**config.mk**
```make
export PLATFORM = ihp-sg13g2
export DESIGN_NAME = tensor_seq_ctrl
export DESIGN_NICKNAME = d
export VERILOG_FILES = /design/src/rtl/tensor_pkg.sv /design/src/rtl/elem_counter.sv /design/src/rtl/tensor_seq_ctrl.sv
export SDC_FILE = /design/constraint.sdc
export NUM_CORES = 1
export LEC_CHECK = 0
export BUFFER_PORTS_ARGS = -buffer_cell sg13g2_buf_4
export CELL_PAD_IN_SITES_DETAIL_PLACEMENT = 1
export CELL_PAD_IN_SITES_GLOBAL_PLACEMENT = 1
export CORE_ASPECT_RATIO = 0.7
export CORE_MARGIN = 20
export CORE_UTILIZATION = 25
export CTS_BUF_LIST = sg13g2_buf_4 sg13g2_buf_8
export DETAILED_ROUTE_END_ITERATION = 6
export MAX_ROUTING_LAYER = Metal4
export PLACE_DENSITY = 0.49
export SYNTH_ARGS = -nofsm -noshare
export SYNTH_HDL_FRONTEND = slang
export SYNTH_SLANG_ARGS = --single-unit
```
**constraint.sdc**
```tcl
create_clock -name clk -period 2.6 [get_ports clk]
set_input_delay 0.52 -clock clk [delete_from_list [all_inputs] [get_ports clk]]
set_output_delay 0.52 -clock clk [all_outputs]
set_load 0.01 [all_outputs]
```
**src/rtl/tensor_pkg.sv**
```systemverilog
// Shared encodings and defaults for the tensor sequencer: op codes, FSM states,
// latched command payload and counter/address widths.
package tensor_pkg;

    localparam int unsigned CNT_W       = 4;
    localparam int unsigned ADDR_W      = 16;
    localparam int unsigned N_ELEM_DEF  = 9;
    localparam int unsigned MXU_LAT_DEF = 2;

    typedef enum logic [1:0] {
        OP_LOAD_A       = 2'b00,
        OP_LOAD_B       = 2'b01,
        OP_MATMUL       = 2'b10,
        OP_STORE_TENSOR = 2'b11
    } op_e;

    typedef enum logic [1:0] {
        ST_IDLE     = 2'b00,
        ST_XFER     = 2'b01,
        ST_MXU_WAIT = 2'b10,
        ST_DONE     = 2'b11
    } state_e;

    typedef struct packed {
        op_e               op;
        logic [ADDR_W-1:0] base;
    } cmd_t;

endpackage

```
**src/rtl/elem_counter.sv**
```systemverilog
// Element / wait counter shared by the transfer and matmul-wait phases.
// Exposes its next value so the parent can register decodes of it.
module elem_counter
    import tensor_pkg::*;
(
    input  logic             clk,
    input  logic             reset,
    input  logic             clear,
    input  logic             enable,
    input  logic [CNT_W-1:0] last,
    output logic [CNT_W-1:0] count,
    output logic [CNT_W-1:0] count_next_c,
    output logic             tc_c
);

    always_comb begin
        count_next_c = count;
        if (clear) begin
            count_next_c = '0;
        end else if (enable) begin
            count_next_c = count + CNT_W'(1);
        end
    end

    assign tc_c = (count == last);

    always_ff @(posedge clk) begin
        if (reset) begin
            count <= '0;
        end else begin
            count <= count_next_c;
        end
    end

endmodule

```
**src/rtl/tensor_seq_ctrl.sv**
```systemverilog
// Sequencer for tensor register-file transfers and matmul result capture.
// Latches op/base on accept, steps elements one per cycle, pulses done.
module tensor_seq_ctrl
    import tensor_pkg::*;
#(
    parameter int unsigned N_ELEM  = N_ELEM_DEF,
    parameter int unsigned MXU_LAT = MXU_LAT_DEF
) (
    input  logic              clk,
    input  logic              reset,
    input  logic              start,
    input  logic [1:0]        op,
    input  logic [ADDR_W-1:0] base_addr,
    output logic              busy,
    output logic              done,
    output logic [CNT_W-1:0]  counter_out,
    output logic [ADDR_W-1:0] dm_addr,
    output logic              load_a,
    output logic              load_b,
    output logic              str_tensor_rez,
    output logic              store_tensor
);

    localparam logic [CNT_W-1:0] XFER_LAST = CNT_W'(N_ELEM - 1);
    localparam logic [CNT_W-1:0] WAIT_LAST = CNT_W'(MXU_LAT - 1);

    state_e           state_q, state_d;
    cmd_t             cmd_q, cmd_d;
    logic             cnt_clear, cnt_en, cnt_tc;
    logic [CNT_W-1:0] cnt_last, cnt_q, cnt_next;
    logic             xfer_d;

    elem_counter u_elem_counter (
        .clk          (clk),
        .reset        (reset),
        .clear        (cnt_clear),
        .enable       (cnt_en),
        .last         (cnt_last),
        .count        (cnt_q),
        .count_next_c (cnt_next),
        .tc_c         (cnt_tc)
    );

    // Next-state, command latch and counter control
    always_comb begin
        state_d   = state_q;
        cmd_d     = cmd_q;
        cnt_clear = 1'b0;
        cnt_en    = 1'b0;
        cnt_last  = (state_q == ST_XFER) ? XFER_LAST : WAIT_LAST;
        unique case (state_q)
            ST_IDLE: begin
                cnt_clear = 1'b1;
                if (start) begin
                    cmd_d.op   = op_e'(op);
                    cmd_d.base = base_addr;
                    state_d    = (op_e'(op) == OP_MATMUL) ? ST_MXU_WAIT : ST_XFER;
                end
            end
            ST_XFER, ST_MXU_WAIT: begin
                if (cnt_tc) begin
                    cnt_clear = 1'b1;
                    state_d   = ST_DONE;
                end else begin
                    cnt_en = 1'b1;
                end
            end
            ST_DONE: begin
                cnt_clear = 1'b1;
                state_d   = ST_IDLE;
            end
            default: begin
                cnt_clear = 1'b1;
                state_d   = ST_IDLE;
            end
        endcase
    end

    assign xfer_d      = (state_d == ST_XFER);
    assign counter_out = cnt_q;

    // State register plus outputs registered from the upcoming state
    always_ff @(posedge clk) begin
        if (reset) begin
            state_q        <= ST_IDLE;
            cmd_q          <= '{op: OP_LOAD_A, base: '0};
            busy           <= 1'b0;
            done           <= 1'b0;
            dm_addr        <= '0;
            load_a         <= 1'b0;
            load_b         <= 1'b0;
            str_tensor_rez <= 1'b0;
            store_tensor   <= 1'b0;
        end else begin
            state_q        <= state_d;
            cmd_q          <= cmd_d;
            busy           <= (state_d != ST_IDLE);
            done           <= (state_d == ST_DONE);
            dm_addr        <= cmd_d.base + ADDR_W'(xfer_d ? cnt_next : CNT_W'(0));
            load_a         <= xfer_d && (cmd_d.op == OP_LOAD_A);
            load_b         <= xfer_d && (cmd_d.op == OP_LOAD_B);
            store_tensor   <= xfer_d && (cmd_d.op == OP_STORE_TENSOR);
            str_tensor_rez <= (state_d == ST_MXU_WAIT) && (cnt_next == WAIT_LAST);
        end
    end

endmodule

```
== After elaboration in Yosys (flattened, before gate mapping) ==
Index checks and enable logic that the tools add are counted.
Widths: inputs -> output; s select.

* Register bits after elaboration: 46
* Output and inout port bits: 26
* Word-level logic and storage cells: 47
* Bits of input ports: 21

* Reduce and logical (&&, ||, !) cells: 9
* Equal/unequal tests: 11
* Multiplexer cells: 14
* Add/sub/neg operators: 2

{| class="wikitable"
|+ Operator list
! operator !! count
|-
| $mux 18 || 2
|-
| $add 16x4->16 || 1
|-
| $mux 4 || 4
|-
| $eq 2x2->1 const B || 6
|-
| $eq 2x1->1 const B || 3
|-
| $mux 2 || 3
|-
| $pmux 2 s3 || 1
|-
| $add 4x1->4 const B || 1
|-
| $eq 4x1->1 const B || 1
|-
| $eq 4x4->1 || 1
|-
| $logic_and 1x1->1 || 4
|-
| $logic_not 2->1 || 2
|-
| $reduce_or 2->1 || 2
|-
| $mux 1 || 3
|-
| $pmux 1 s2 || 1
|-
| $reduce_bool 2->1 || 1
|}

== Longest topological paths before layout ==
Gate-level depths: netlist of run 1.

* Depth in word-level cells: 9
* Depth in mapped cells: 10
* Depth with buffers taken out: 8

== Hierarchy ==
Synthesis of run 1 repeated with hierarchy kept, for this count alone.

* Cells, all modules: 265
* Area total of the unflattened synthesis: 4592.1 um^2

{| class="wikitable"
|+ Modules (own cells, without submodules)
! module !! instances !! cells an instance !! seq. area each (um^2) !! area an instance (um^2)
|-
| tensor_seq_ctrl || 1 || 240 || 2057.5 || 4162.1
|-
| elem_counter || 1 || 25 || 196.0 || 430.0
|}

== Least setup slack after synthesis of run 1 ==
OpenSTA, ideal clock, no wires.

* Path kind: input-to-reg
* Start: in start
* End: reg dm_addr[14]
* Stages: 9
* Arrival time: 1739 ps
* Data required time: 2474 ps
* Slack: 735 ps
* Setup time: 126 ps
* Buffers on the path: 1
* Cell sequence: nor2b_1 > a22oi_1 > a221oi_1 > and2_1 > a221oi_1 > o21ai_1 > buf_2 > and4_1 > nor3_1

* Cells in the longest elaborated chain, start to end: 5
* Elaborated cells between the ends (all ways): 7
* Classes of those cells: add/sub (1); eq/ne (1); mux (5)

{| class="wikitable"
|+ Ends and longest elaborated chain
! what !! line !! RTL
|-
| start: declaration || tensor_seq_ctrl.sv:11 || <nowiki>input logic start,</nowiki>
|-
| $mux 2 || tensor_seq_ctrl.sv:54 || <nowiki>if (start) begin</nowiki>
|-
| $pmux 2 s3 || tensor_seq_ctrl.sv:51 || <nowiki>unique case (state_q)</nowiki>
|-
| $eq 2x1->1 || tensor_seq_ctrl.sv:79 || <nowiki>assign xfer_d = (state_d == ST_XFER);</nowiki>
|-
| $mux 4 || tensor_seq_ctrl.sv:99 || <nowiki>dm_addr <= cmd_d.base + ADDR_W'(xfer_d ? cnt_next : CNT_W'(0));</nowiki>
|-
| $add 16x4->16 (*) || tensor_seq_ctrl.sv:99 ||
|-
| end signal: assignment || tensor_seq_ctrl.sv:99 ||
|-
| end: declaration || tensor_seq_ctrl.sv:17 || <nowiki>output logic [ADDR_W-1:0] dm_addr,</nowiki>
|}

Mark *: on every way between the ends. The rest lies on a longest branch, timed or not.
A chain may end at the register's enable or synchronous reset.

== Worst setup path after layout of run 1 ==
* Start: reg state_q[1]
* End: reg dm_addr[10]

* Cells in the longest elaborated chain, start to end: 9
* Elaborated cells between the ends (all ways): 21
* Classes of those cells: add/sub (1); eq/ne (5); mux (12); reduce/logical (3)

{| class="wikitable"
|+ Ends and longest elaborated chain
! what !! line !! RTL
|-
| start: declaration || tensor_seq_ctrl.sv:27 || <nowiki>state_e state_q, state_d;</nowiki>
|-
| start signal: assignment || tensor_seq_ctrl.sv:95 || <nowiki>state_q <= state_d;</nowiki>
|-
| $eq 2x1->1 || tensor_seq_ctrl.sv:50, tensor_seq_ctrl.sv:51 ||
|-
| $mux 4 || tensor_seq_ctrl.sv:50 || <nowiki>cnt_last = (state_q == ST_XFER) ? XFER_LAST : WAIT_LAST;</nowiki>
|-
| $eq 4x4->1 || elem_counter.sv:25 || <nowiki>assign tc_c = (count == last);</nowiki>
|-
| $mux 1 || tensor_seq_ctrl.sv:61 || <nowiki>if (cnt_tc) begin</nowiki>
|-
| $mux 1 || tensor_seq_ctrl.sv:51 ||
|-
| $mux 4 || elem_counter.sv:20 || <nowiki>end else if (enable) begin</nowiki>
|-
| $mux 4 || elem_counter.sv:18 || <nowiki>if (clear) begin</nowiki>
|-
| $mux 4 || tensor_seq_ctrl.sv:99 ||
|-
| $add 16x4->16 (*) || tensor_seq_ctrl.sv:99 ||
|}

Marked as above.

==> results of run 1 <==
registers in the layout, indices dropped and copies added, names as in the netlist:
register,count
load_b,1
dm_addr,16
u_elem_counter.count,4
done,1
busy,1
state_q,2
cmd_q,18
store_tensor,1
str_tensor_rez,1
load_a,1
report_power, final:
part           total (W)  switching, W  internal (W)
combinational   0.000193      0.000100     0.0000930
clock           0.000450      0.000193      0.000257
sequential       0.00103     0.0000128       0.00101
total            0.00167      0.000306       0.00136
synth_stat cells, drive strengths merged:
master / number
and4: 2
or2: 3
nor2b: 19
nor4: 2
a21o: 7
a221oi: 7
or4: 3
mux2: 16
nand2: 14
o21ai: 14
xnor2: 9
or3: 1
and2: 11
a21oi: 16
nand2b: 7
nor2: 25
nor3: 12
dfrbpq: 46
nand3: 12
and3: 4
tiehi: 1
buf: 10
xor2: 1
a22oi: 1
inv: 7
nand4: 7
through the flow:
stage / instances / worst slack, ns / hold slack (ns) / util (%)
after floorplan: 302 / 0.735 / 0.323 / -
after detailed placement: 353 / 0.300 / 0.348 / 32.3
final: 364 / 0.328 / 0.344 / 33.7
after global placement: 353 / 0.278 / 0.350 / 32.3
after global routing: 364 / 0.0807 / 0.386 / 33.7
after CTS: 364 / 0.335 / 0.363 / 33.7
worst min-delay path, delay by kind of cell (launching register included):
family,cells,cell delay [ns]
simple gates,1,0.05
flops,1,0.20
compound gates,1,0.06
logic make-up (layout without fill, tap and decap cells):
kind of cell    after synthesis  in the layout  synth area share [%]
simple gates                122            122                  25.4
flops                        46             46                  50.8
compound gates               45             45                  10.7
buf+inv                      17             79                  3.11
mux                          16             16                  6.55
xor+xnor                     10             10                  3.27
other cells                   1             46                 0.164
path summary, 6_finish.rpt:
kind	startpoint	endpoint	slack, ns	cells past startpoint
worst max register to register	state_q[1]	dm_addr[10]	0.33	9
worst max-delay path	state_q[1]	dm_addr[10]	0.33	9
worst min register to register	u_elem_counter.count[0]	done	0.34	2
worst min-delay path	u_elem_counter.count[0]	done	0.34	2
placed cells by master (no fill, tap or decap), types with 11 or more instances in the layout:
| master | Yosys | routed |
|---|---|---|
| a21oi_1 | 16 | 16 |
| o21ai_1 | 14 | 14 |
| nand3_1 | 12 | 12 |
| nand2_1 | 14 | 14 |
| and2_1 | 11 | 11 |
| tiehi | 1 | 46 |
| buf_1 | 6 | 13 |
| nor2b_1 | 18 | 18 |
| dfrbpq_1 | 46 | 46 |
| nor2_1 | 24 | 24 |
| buf_4 | 1 | 46 |
| mux2_1 | 16 | 16 |
routing by layer:
metal	vias to the layer above	global-route usage, %
Metal2	917	9.59
Metal5	-	-
Metal4	0	0
Metal3	6	9.09
Metal1	1109	-
final cells by class:
type / instances / area share (%)
clock inverters: 2 / 0.192
clock buffers: 9 / 3.75
multi-input cells: 193 / 35.9
inverters: 7 / 0.673
tie cells: 46 / 5.90
repair buffers: 61 / 13.8
flip-flops and latches: 46 / 39.8
==> results.yml, run 1 <==
finish:
  drive_above_1_share_pct: 17.0
  design_area_mm2: 0.00566
  fillers: 1223
  multiInputGateArea_mm2: 0.00203
  nets: 385
  area_delta_synth_final_pct: 27.8
  diodes: 0
  regArea_mm2: 0.00225
floorplanning:
  boundaryPins: 47
  die_x_um: 199
  tapCellCount: 0
  initial_core_util_pct: 26.4
  die_area_mm2: 0.0302
  coreArea_mm2: 0.0168
  fp.dieH_um: 151
  rows: 28
sta:
  finalSetupTns_ns: 0
  period_needed_ns: 2.27
  fanout_violations: 0
  finalHoldViolCount: 0
  finalSetupViolations: 0
  fin_skew_ns: 0.00902
  slew_viol_final: 0
  grt_setup_unrepaired: "no"
  post-route-period-util_pct: 87.4
  fmax_mhz: 440
  worst_slew_margin_rel_pct: 81.1
  tightestPinTransition_ns: 0.473
global_route:
  grt_pass1_wl_um: 15600
  grt-ovfl-total: 0
  grt_start_max_net_pins: 9
  antenna_found_initial: 0
  grt.total_usage_pct: 6.46
  grt_pass1_vias: 2336
worst_setup_path:
  cp.required_ns: 2.65
  crit_path_cell_trace: "buf_1 > nor2_1 > a21oi_1 > a21oi_1 > a221oi_1 > a221oi_1 > o21ai_1 > and3_1 > nor3_2"
  cpPeakStageDelay_ns: 0.44
  critPathMaxFanout: 8
  start_kind: "flip-flop"
  cp_num_buf_inv: 1
  slowest_stage: "a221oi_1"
  crit_type: "flip-flop to flip-flop"
  end_kind: "flip-flop"
  crit_arrival_ns: 2.32
  cpLargestDelayFamily: "compound AO/OA/AOI/OAI gates"
pwr:
  powerDensity_mw_per_mm2: 295
  finalPower_w: 0.00167
  p_leak_nw: 692
  ir_drop_mv: 5.79
clocking:
  cts.hold.buffers_added: 0
  numCtsBuffers: 9
  clk_latency_ns: 0.18
  postCtsSetupBuffers: 0
  cts_root_buf: "buf_8"
  cts_resized: 0
  clockBufferDepth: 2
  cts-htree-levels: 3
  cts_tree: "done"
  cts.sinks: 46
  clkTransAtPathRegs_ns: 0.03
run_status:
  status: "finished, final reports clean"
detailed_routing:
  detail-route-antenna-nets: 0
  wl_metal4_um: 37
  totalWireLength_um: 9950
  routed.top_layer: "Metal4"
  drc: 0
  wl_metal3_um: 5350
  dr.pass1.iters: 4
  num_vias: 2032
  avgRoutedWirePerCell_um: 27.3
  wl_metal2_um: 4560
  via_per_inst: 5.58
  drt_iter0_drc: 70
yosys:
  yosysWarnings: 1
  synth.distinct_cells: 33
  netlist_instances: 257
  synth_top_area_cell: "dfrbpq_1"
  yosysSeqAreaShare_pct: 50.8
  synthDominantCellAreaShare_pct: 50.8
  syn_area_per_cell_um2: 17.2
  synth_area_mm2: 0.00443
  synth-seq-cells: 46
  yosys-top-cells-area: "dfrbpq_1 (51%), mux2_1 (6.5%), nor2_1 (3.9%)"
place:
  hpwl_um: 8080
  numPortBuffers: 46
  place_congestion: 0.614
  place_area_mm2: 0.00544
run:
  drv_cap: 0
worst_hold_path:
  hp-class: "flip-flop to flip-flop"
(Power assumes the default switching activity.)
==> run 2, diff against run 1 <==
Settings changed: GPL_TIMING_DRIVEN from default to 0, TNS_END_PERCENT from default to 1.
==> run 2 against run 1 <==
  * Clock power is essentially flat
  * Cell area grew 1.1%
  * Count of clock-buffer cells in the layout is the same
  * Register-to-register slack lost 0.14 ns
  * Sequential cell count is the same
  * Sequential share of layout area shrank 0.42 points
  * Highest routed layer unchanged
  * Sequential power is essentially flat
  * Final cell count grew 1.4%
  * Critical endpoint unchanged
  * Fmax shrank 5.9%
  * Setup slack lost 0.14 ns
==> results.yml, run 2 (synthesized netlist as in run 1, its figures left out) <==
detailed_routing:
  drt_iter0_drc: 79
  num_vias: 2060
  drc: 0
  via_per_inst: 5.58
  totalWireLength_um: 10900
  dr.pass1.iters: 4
  wl_metal4_um: 60
  routed.top_layer: "Metal4"
  avgRoutedWirePerCell_um: 29.5
  wl_metal2_um: 5060
  detail-route-antenna-nets: 0
  wl_metal3_um: 5760
sta:
  finalSetupViolations: 0
  fmax_mhz: 414
  worst_slew_margin_rel_pct: 75.5
  grt_setup_unrepaired: "no"
  period_needed_ns: 2.41
  finalHoldViolCount: 0
  tightestPinTransition_ns: 0.613
  post-route-period-util_pct: 92.8
  fin_skew_ns: 0.00631
  slew_viol_final: 0
  finalSetupTns_ns: 0
  fanout_violations: 0
global_route:
  grt_start_max_net_pins: 9
  grt-ovfl-total: 0
  grt_pass1_vias: 2367
  grt_pass1_wl_um: 16500
  antenna_found_initial: 0
  grt.total_usage_pct: 6.98
worst_setup_path:
  regToRegSetupSlack_ns: 0.19
  critPathMaxFanout: 8
  r2r-start: "state_q[1]"
  start_kind: "flip-flop"
  r2r_cells: 10
  cp.required_ns: 2.65
  crit_arrival_ns: 2.46
  timing.rr.end: "dm_addr[10]"
  end_kind: "flip-flop"
  crit_type: "flip-flop to flip-flop"
finish:
  design_area_mm2: 0.00572
  area_delta_synth_final_pct: 29.1
  final_cell_mix: "buf_4 (47), dfrbpq_1 (46), tiehi (46)"
  drive_above_1_share_pct: 17.3
  final_common_cell: "buf_4"
  largest_reg_flops: 18
  regMostFlops: "cmd_q"
  diodes: 0
  reg.largest.list: "cmd_q: 18 flops, dm_addr: 16 flops, u_elem_counter.count: 4 flops"
  fillers: 1200
  nets: 390
clocking:
  cts_resized: 0
  cts.sinks: 46
  numCtsBuffers: 9
  cts-htree-levels: 3
  postCtsSetupBuffers: 0
  clkTransAtPathRegs_ns: 0.03
  cts.hold.buffers_added: 0
  cts_root_buf: "buf_8"
  cts_tree: "done"
  clockBufferDepth: 2
  clk_latency_ns: 0.18
pwr:
  ir_drop_mv: 1.83
  finalPower_w: 0.00168
  p_leak_nw: 694
  powerDensity_mw_per_mm2: 293
worst_hold_path:
  hold_start: "cmd_q[16]"
  hp-class: "flip-flop to flip-flop"
  min_path_cells: 2
  hold_end: "load_a"
floorplanning:
  boundaryPins: 47
  die_area_mm2: 0.0302
  coreArea_mm2: 0.0168
  initial_core_util_pct: 26.4
  die_x_um: 199
  tapCellCount: 0
  fp.dieH_um: 151
  rows: 28
place:
  numPortBuffers: 46
  place_area_mm2: 0.00549
  hpwl_um: 8790
  place_congestion: 0.604
run_status:
  status: "finished, final reports clean"
run:
  drv_cap: 0
run 2: where the power goes:
group          internal, W  total, W  switching [W]
Sequential         0.00101   0.00102      0.0000105
Clock             0.000257  0.000448       0.000191
Combinational    0.0000965  0.000207       0.000110
run 2: layer usage:
layer / up-vias / track usage [%]
Metal1: 1117 / -
Metal2: 931 / 10.4
Metal3: 12 / 9.84
Metal4: 0 / 0
Metal5: - / -
run 2: worst max-delay path by stage:
stage	slack [ns]	from	cells after the start	end
global route	0.01	state_q[1]	10	dm_addr[10]
floorplan	0.74	start	9	dm_addr[14]
finish	0.19	state_q[1]	10	dm_addr[10]
CTS	0.16	state_q[0]	11	load_a
detailed placement	0.02	start	10	dm_addr[11]
global placement	0.05	start	9	dm_addr[10]
run 2: through the flow:
| step | instances | setup WS (ns) | hold WS, ns | util, % |
|---|---|---|---|---|
| floorplan | 302 | 0.735 | 0.323 | - |
| global placement | 348 | 0.0463 | 0.359 | 32.3 |
| detailed placement | 357 | 0.0176 | 0.355 | 32.7 |
| CTS | 368 | 0.156 | 0.365 | 34.0 |
| global route | 369 | 0.0137 | 0.379 | 34.0 |
| finish | 369 | 0.186 | 0.362 | 34.0 |
run 2: critical path, cell delays in order, from the launching register on:
cell      delay (ns)
dfrbpq_1        0.22
buf_4           0.10
buf_1           0.17
nor2_1          0.30
a21oi_1         0.17
a21oi_1         0.17
a221oi_1        0.11
a221oi_1        0.49
o21ai_1         0.31
and3_1          0.16
nor3_2          0.08
run 2: area by class of cell:
class / count / area (um2) / share of cell area, %
timing repair buffer: 56 / 740 / 12.9
clock buffer: 9 / 212 / 3.71
multi-input combinational: 193 / 2030 / 35.5
tie: 46 / 334 / 5.83
buffer: 10 / 99.8 / 1.74
inverter: 7 / 38.1 / 0.666
sequential: 46 / 2250 / 39.4
clock inverter: 2 / 10.9 / 0.190
==> run 3, diff against run 2 <==
Settings changed: ABC_AREA from default to 1, CTS_CLUSTER_DIAMETER from default to 60, PLACE_DENSITY 0.49 to 0.5.
==> run 3 against run 2 <==
  * Die area down 9.2%
  * Wire length down 18%
  * Synthesized cell count down 3.9%
  * Global-route usage down 0.86 points
  * Register-to-register slack about the same
  * Sequential share of layout area up 0.97 points
  * Fmax down 1.8%
  * Clock power down 0.9%
==> results.yml, run 3 <==
worst_setup_path:
  end_kind: "flip-flop"
  worstSetupStartpoint: "op[0]"
  crit_path_cell_trace: "buf_4 > inv_1 > nand2_2 > nor2_1 > nor2b_2 > nand2_2 > nor2b_2 > nand3_1 > o21ai_1 > nand2_2 > nand3_1 > nand4_1 > nor3_2 > nand4_1 > buf_2 > nor3_2 > nand3_1 > nand2_1 > nand2_1"
  start_kind: "primary input"
  cpPeakStageDelay_ns: 0.19
  critPathMaxFanout: 5
  cp.required_ns: 2.66
  r2r-start: "u_elem_counter.count[0]"
  cpLargestDelayFamily: "simple AND/OR/NAND/NOR gates"
  crit_type: "primary input to flip-flop"
  crit_arrival_ns: 2.52
  slowest_stage: "o21ai_1"
  cp_num_buf_inv: 3
floorplanning:
  die_x_um: 189
  tapCellCount: 0
  rows: 26
  initial_core_util_pct: 26.7
  die_area_mm2: 0.0274
  boundaryPins: 47
  fp.dieH_um: 145
  coreArea_mm2: 0.0146
place:
  place_congestion: 0.602
  hpwl_um: 6800
  numPortBuffers: 46
  place_area_mm2: 0.00495
pwr:
  swShare_pct: 18.9
  p_int_w: 0.00141
  netSwitchingPower_w: 0.000329
  finalPower_w: 0.00174
  powerDensity_mw_per_mm2: 312
  p_seq_share_pct: 60.2
  ir_drop_mv: 2.43
  p_clk_share_pct: 25.5
  p_leak_nw: 559
  combPwrFrac_pct: 14.3
detailed_routing:
  dr.pass1.iters: 4
  detail-route-antenna-nets: 0
  totalWireLength_um: 8970
  via_per_inst: 4.82
  num_vias: 1918
  drt_iter0_drc: 63
  avgRoutedWirePerCell_um: 22.5
  drc: 0
sta:
  finalSetupViolations: 0
  slew_viol_final: 0
  fmax_mhz: 407
  period_needed_ns: 2.46
  tightestPinTransition_ns: 0.223
  fanout_violations: 0
  finalHoldViolCount: 0
  fin_skew_ns: 0.00525
  post-route-period-util_pct: 94.5
  worst_slew_margin_rel_pct: 91.1
yosys:
  synth_commonest_cells: "dfrbpq_1 (46), nor2_1 (45), inv_1 (29)"
  yosysWarnings: 1
  yosys-top-cells-area: "dfrbpq_1 (58%), nor2_1 (8.4%), o21ai_1 (5.1%)"
  synthDominantCellAreaShare_pct: 57.7
  netlist_instances: 247
  yosysSeqAreaShare_pct: 57.7
  synth.distinct_cells: 25
  synth_area_mm2: 0.00390
  synth-seq-cells: 46
  ys.flop_type: "dfrbpq_1"
  synth_top_area_cell: "dfrbpq_1"
  yosysMostFrequentCell: "dfrbpq_1"
  syn_area_per_cell_um2: 15.8
finish:
  reg.largest.list: "cmd_q: 18 flops, dm_addr: 16 flops, u_elem_counter.count: 4 flops"
  largest_reg_flops: 18
  final_cell_mix: "buf_1 (52), dfrbpq_1 (46), tiehi (46), buf_4 (46), nor2_1 (42)"
  nets: 419
  final_common_cell: "buf_1"
  drive_above_1_share_pct: 19.6
  area_delta_synth_final_pct: 43.1
  diodes: 0
  design_area_mm2: 0.00558
  regMostFlops: "cmd_q"
global_route:
  grt_pass1_wl_um: 13300
  grt_pass1_vias: 2042
  antenna_found_initial: 0
  grt_start_max_net_pins: 9
  grt-ovfl-total: 0
  grt.total_usage_pct: 6.12
clocking:
  cts_root_buf: "buf_8"
  clk_latency_ns: 0.18
  cts-htree-levels: 3
  numCtsBuffers: 9
  cts.hold.buffers_added: 0
  clockBufferDepth: 2
  cts.sinks: 46
  cts_tree: "done"
  clkTransAtPathRegs_ns: 0.03
run_status:
  status: "finished, final reports clean"
worst_hold_path:
  hp-class: "flip-flop to flip-flop"
  hold_start: "cmd_q[13]"
run:
  drv_cap: 0
-- run 3: cell count changes in the layout (fill, tap and decap cells not counted), moves of 6 or more --
cell | previous run | this run
o21ai_1 | 14 | 22
xnor2_1 | 9 | 3
nand3_1 | 12 | 5
a21o_1 | 7 | 1
nor2b_1 | 18 | 9
nand2b_1 | 6 | 18
mux2_1 | 16 | 0
nor2_1 | 24 | 42
nand2_1 | 14 | 24
buf_1 | 16 | 52
a21oi_1 | 16 | 3
a221oi_1 | 7 | 0
inv_1 | 9 | 28
and2_1 | 11 | 1
-- run 3: routing by layer --
| metal | vias to the layer above | wire length, um | GRT usage [%] |
|---|---|---|---|
| Metal5 | - | 0 | - |
| Metal4 | 0 | 52 | 0 |
| Metal1 | 1075 | - | - |
| Metal3 | 12 | 4750 | 8.80 |
| Metal2 | 831 | 4170 | 8.79 |
-- run 3: power groups by stage --
stage          clock network, W  registers, W  logic (W)
4_1_cts                0.000462       0.00105   0.000223
2_1_floorplan                 0       0.00106   0.000113
3_5_place_dp                  0       0.00106   0.000217
5_1_grt                0.000483       0.00105   0.000279
3_3_place_gp                  0       0.00106   0.000211
6_report               0.000444       0.00105   0.000248
-- run 3: what timing repair did --
item / CTS / global route
setup endpoints to repair: 5 / 6
setup buffers: 19 / 24
pin swaps: 3 / 13
resized for setup: 1 / 18
-- run 3: final cells by class --
cell class              count  area (um2)
clock inverters             2        10.9
tie cells                  46         334
fillers                  1078        9040
multi-input cells         163        1450
repair buffers             95        1080
inverters                  30         174
flip-flops and latches     46        2250
clock buffers               9         212
plain buffers               7        67.1
-- run 3: logic make-up after synthesis --
kind of cell	count (synthesis)	synth area share (%)
simple gates	132	28.5
flops	46	57.7
buf+inv	37	5.72
compound gates	27	6.37
xor+xnor	4	1.49
other cells	1	0.186
-- run 3: metrics by stage --
stage | setup WS (ns) | setup TNS [ns] | std cells | util, % | hold slack (ns)
2_1_floorplan | 0.328 | 0 | 292 | - | 0.326
3_3_place_gp | -0.264 | -0.981 | 338 | 33.5 | 0.356
3_5_place_dp | -0.460 | -2.04 | 345 | 33.8 | 0.356
4_1_cts | 0.0395 | 0 | 375 | 36.3 | 0.366
5_1_grt | -0.0881 | -0.216 | 398 | 38.2 | 0.379
6_report | 0.143 | 0 | 398 | 38.2 | 0.362
-- run 3: worst paths after layout --
| check | end | slack, ns | depth (start not counted) |
|---|---|---|---|
| min | cmd_q[13] | 0.36 | 3 |
| max reg2reg | dm_addr[15] | 0.20 | 17 |
| min reg2reg | cmd_q[13] | 0.36 | 3 |
| max | dm_addr[15] | 0.14 | 19 |
-- run 3: worst register-to-register path: cells and delay by family (launching register included) --
kind | cells | stage delay, ns
DFF | 1 | 0.26
buffers and inverters | 2 | 0.20
AOI/OAI and AO/OA | 1 | 0.19
and+or+nand+nor | 14 | 1.62
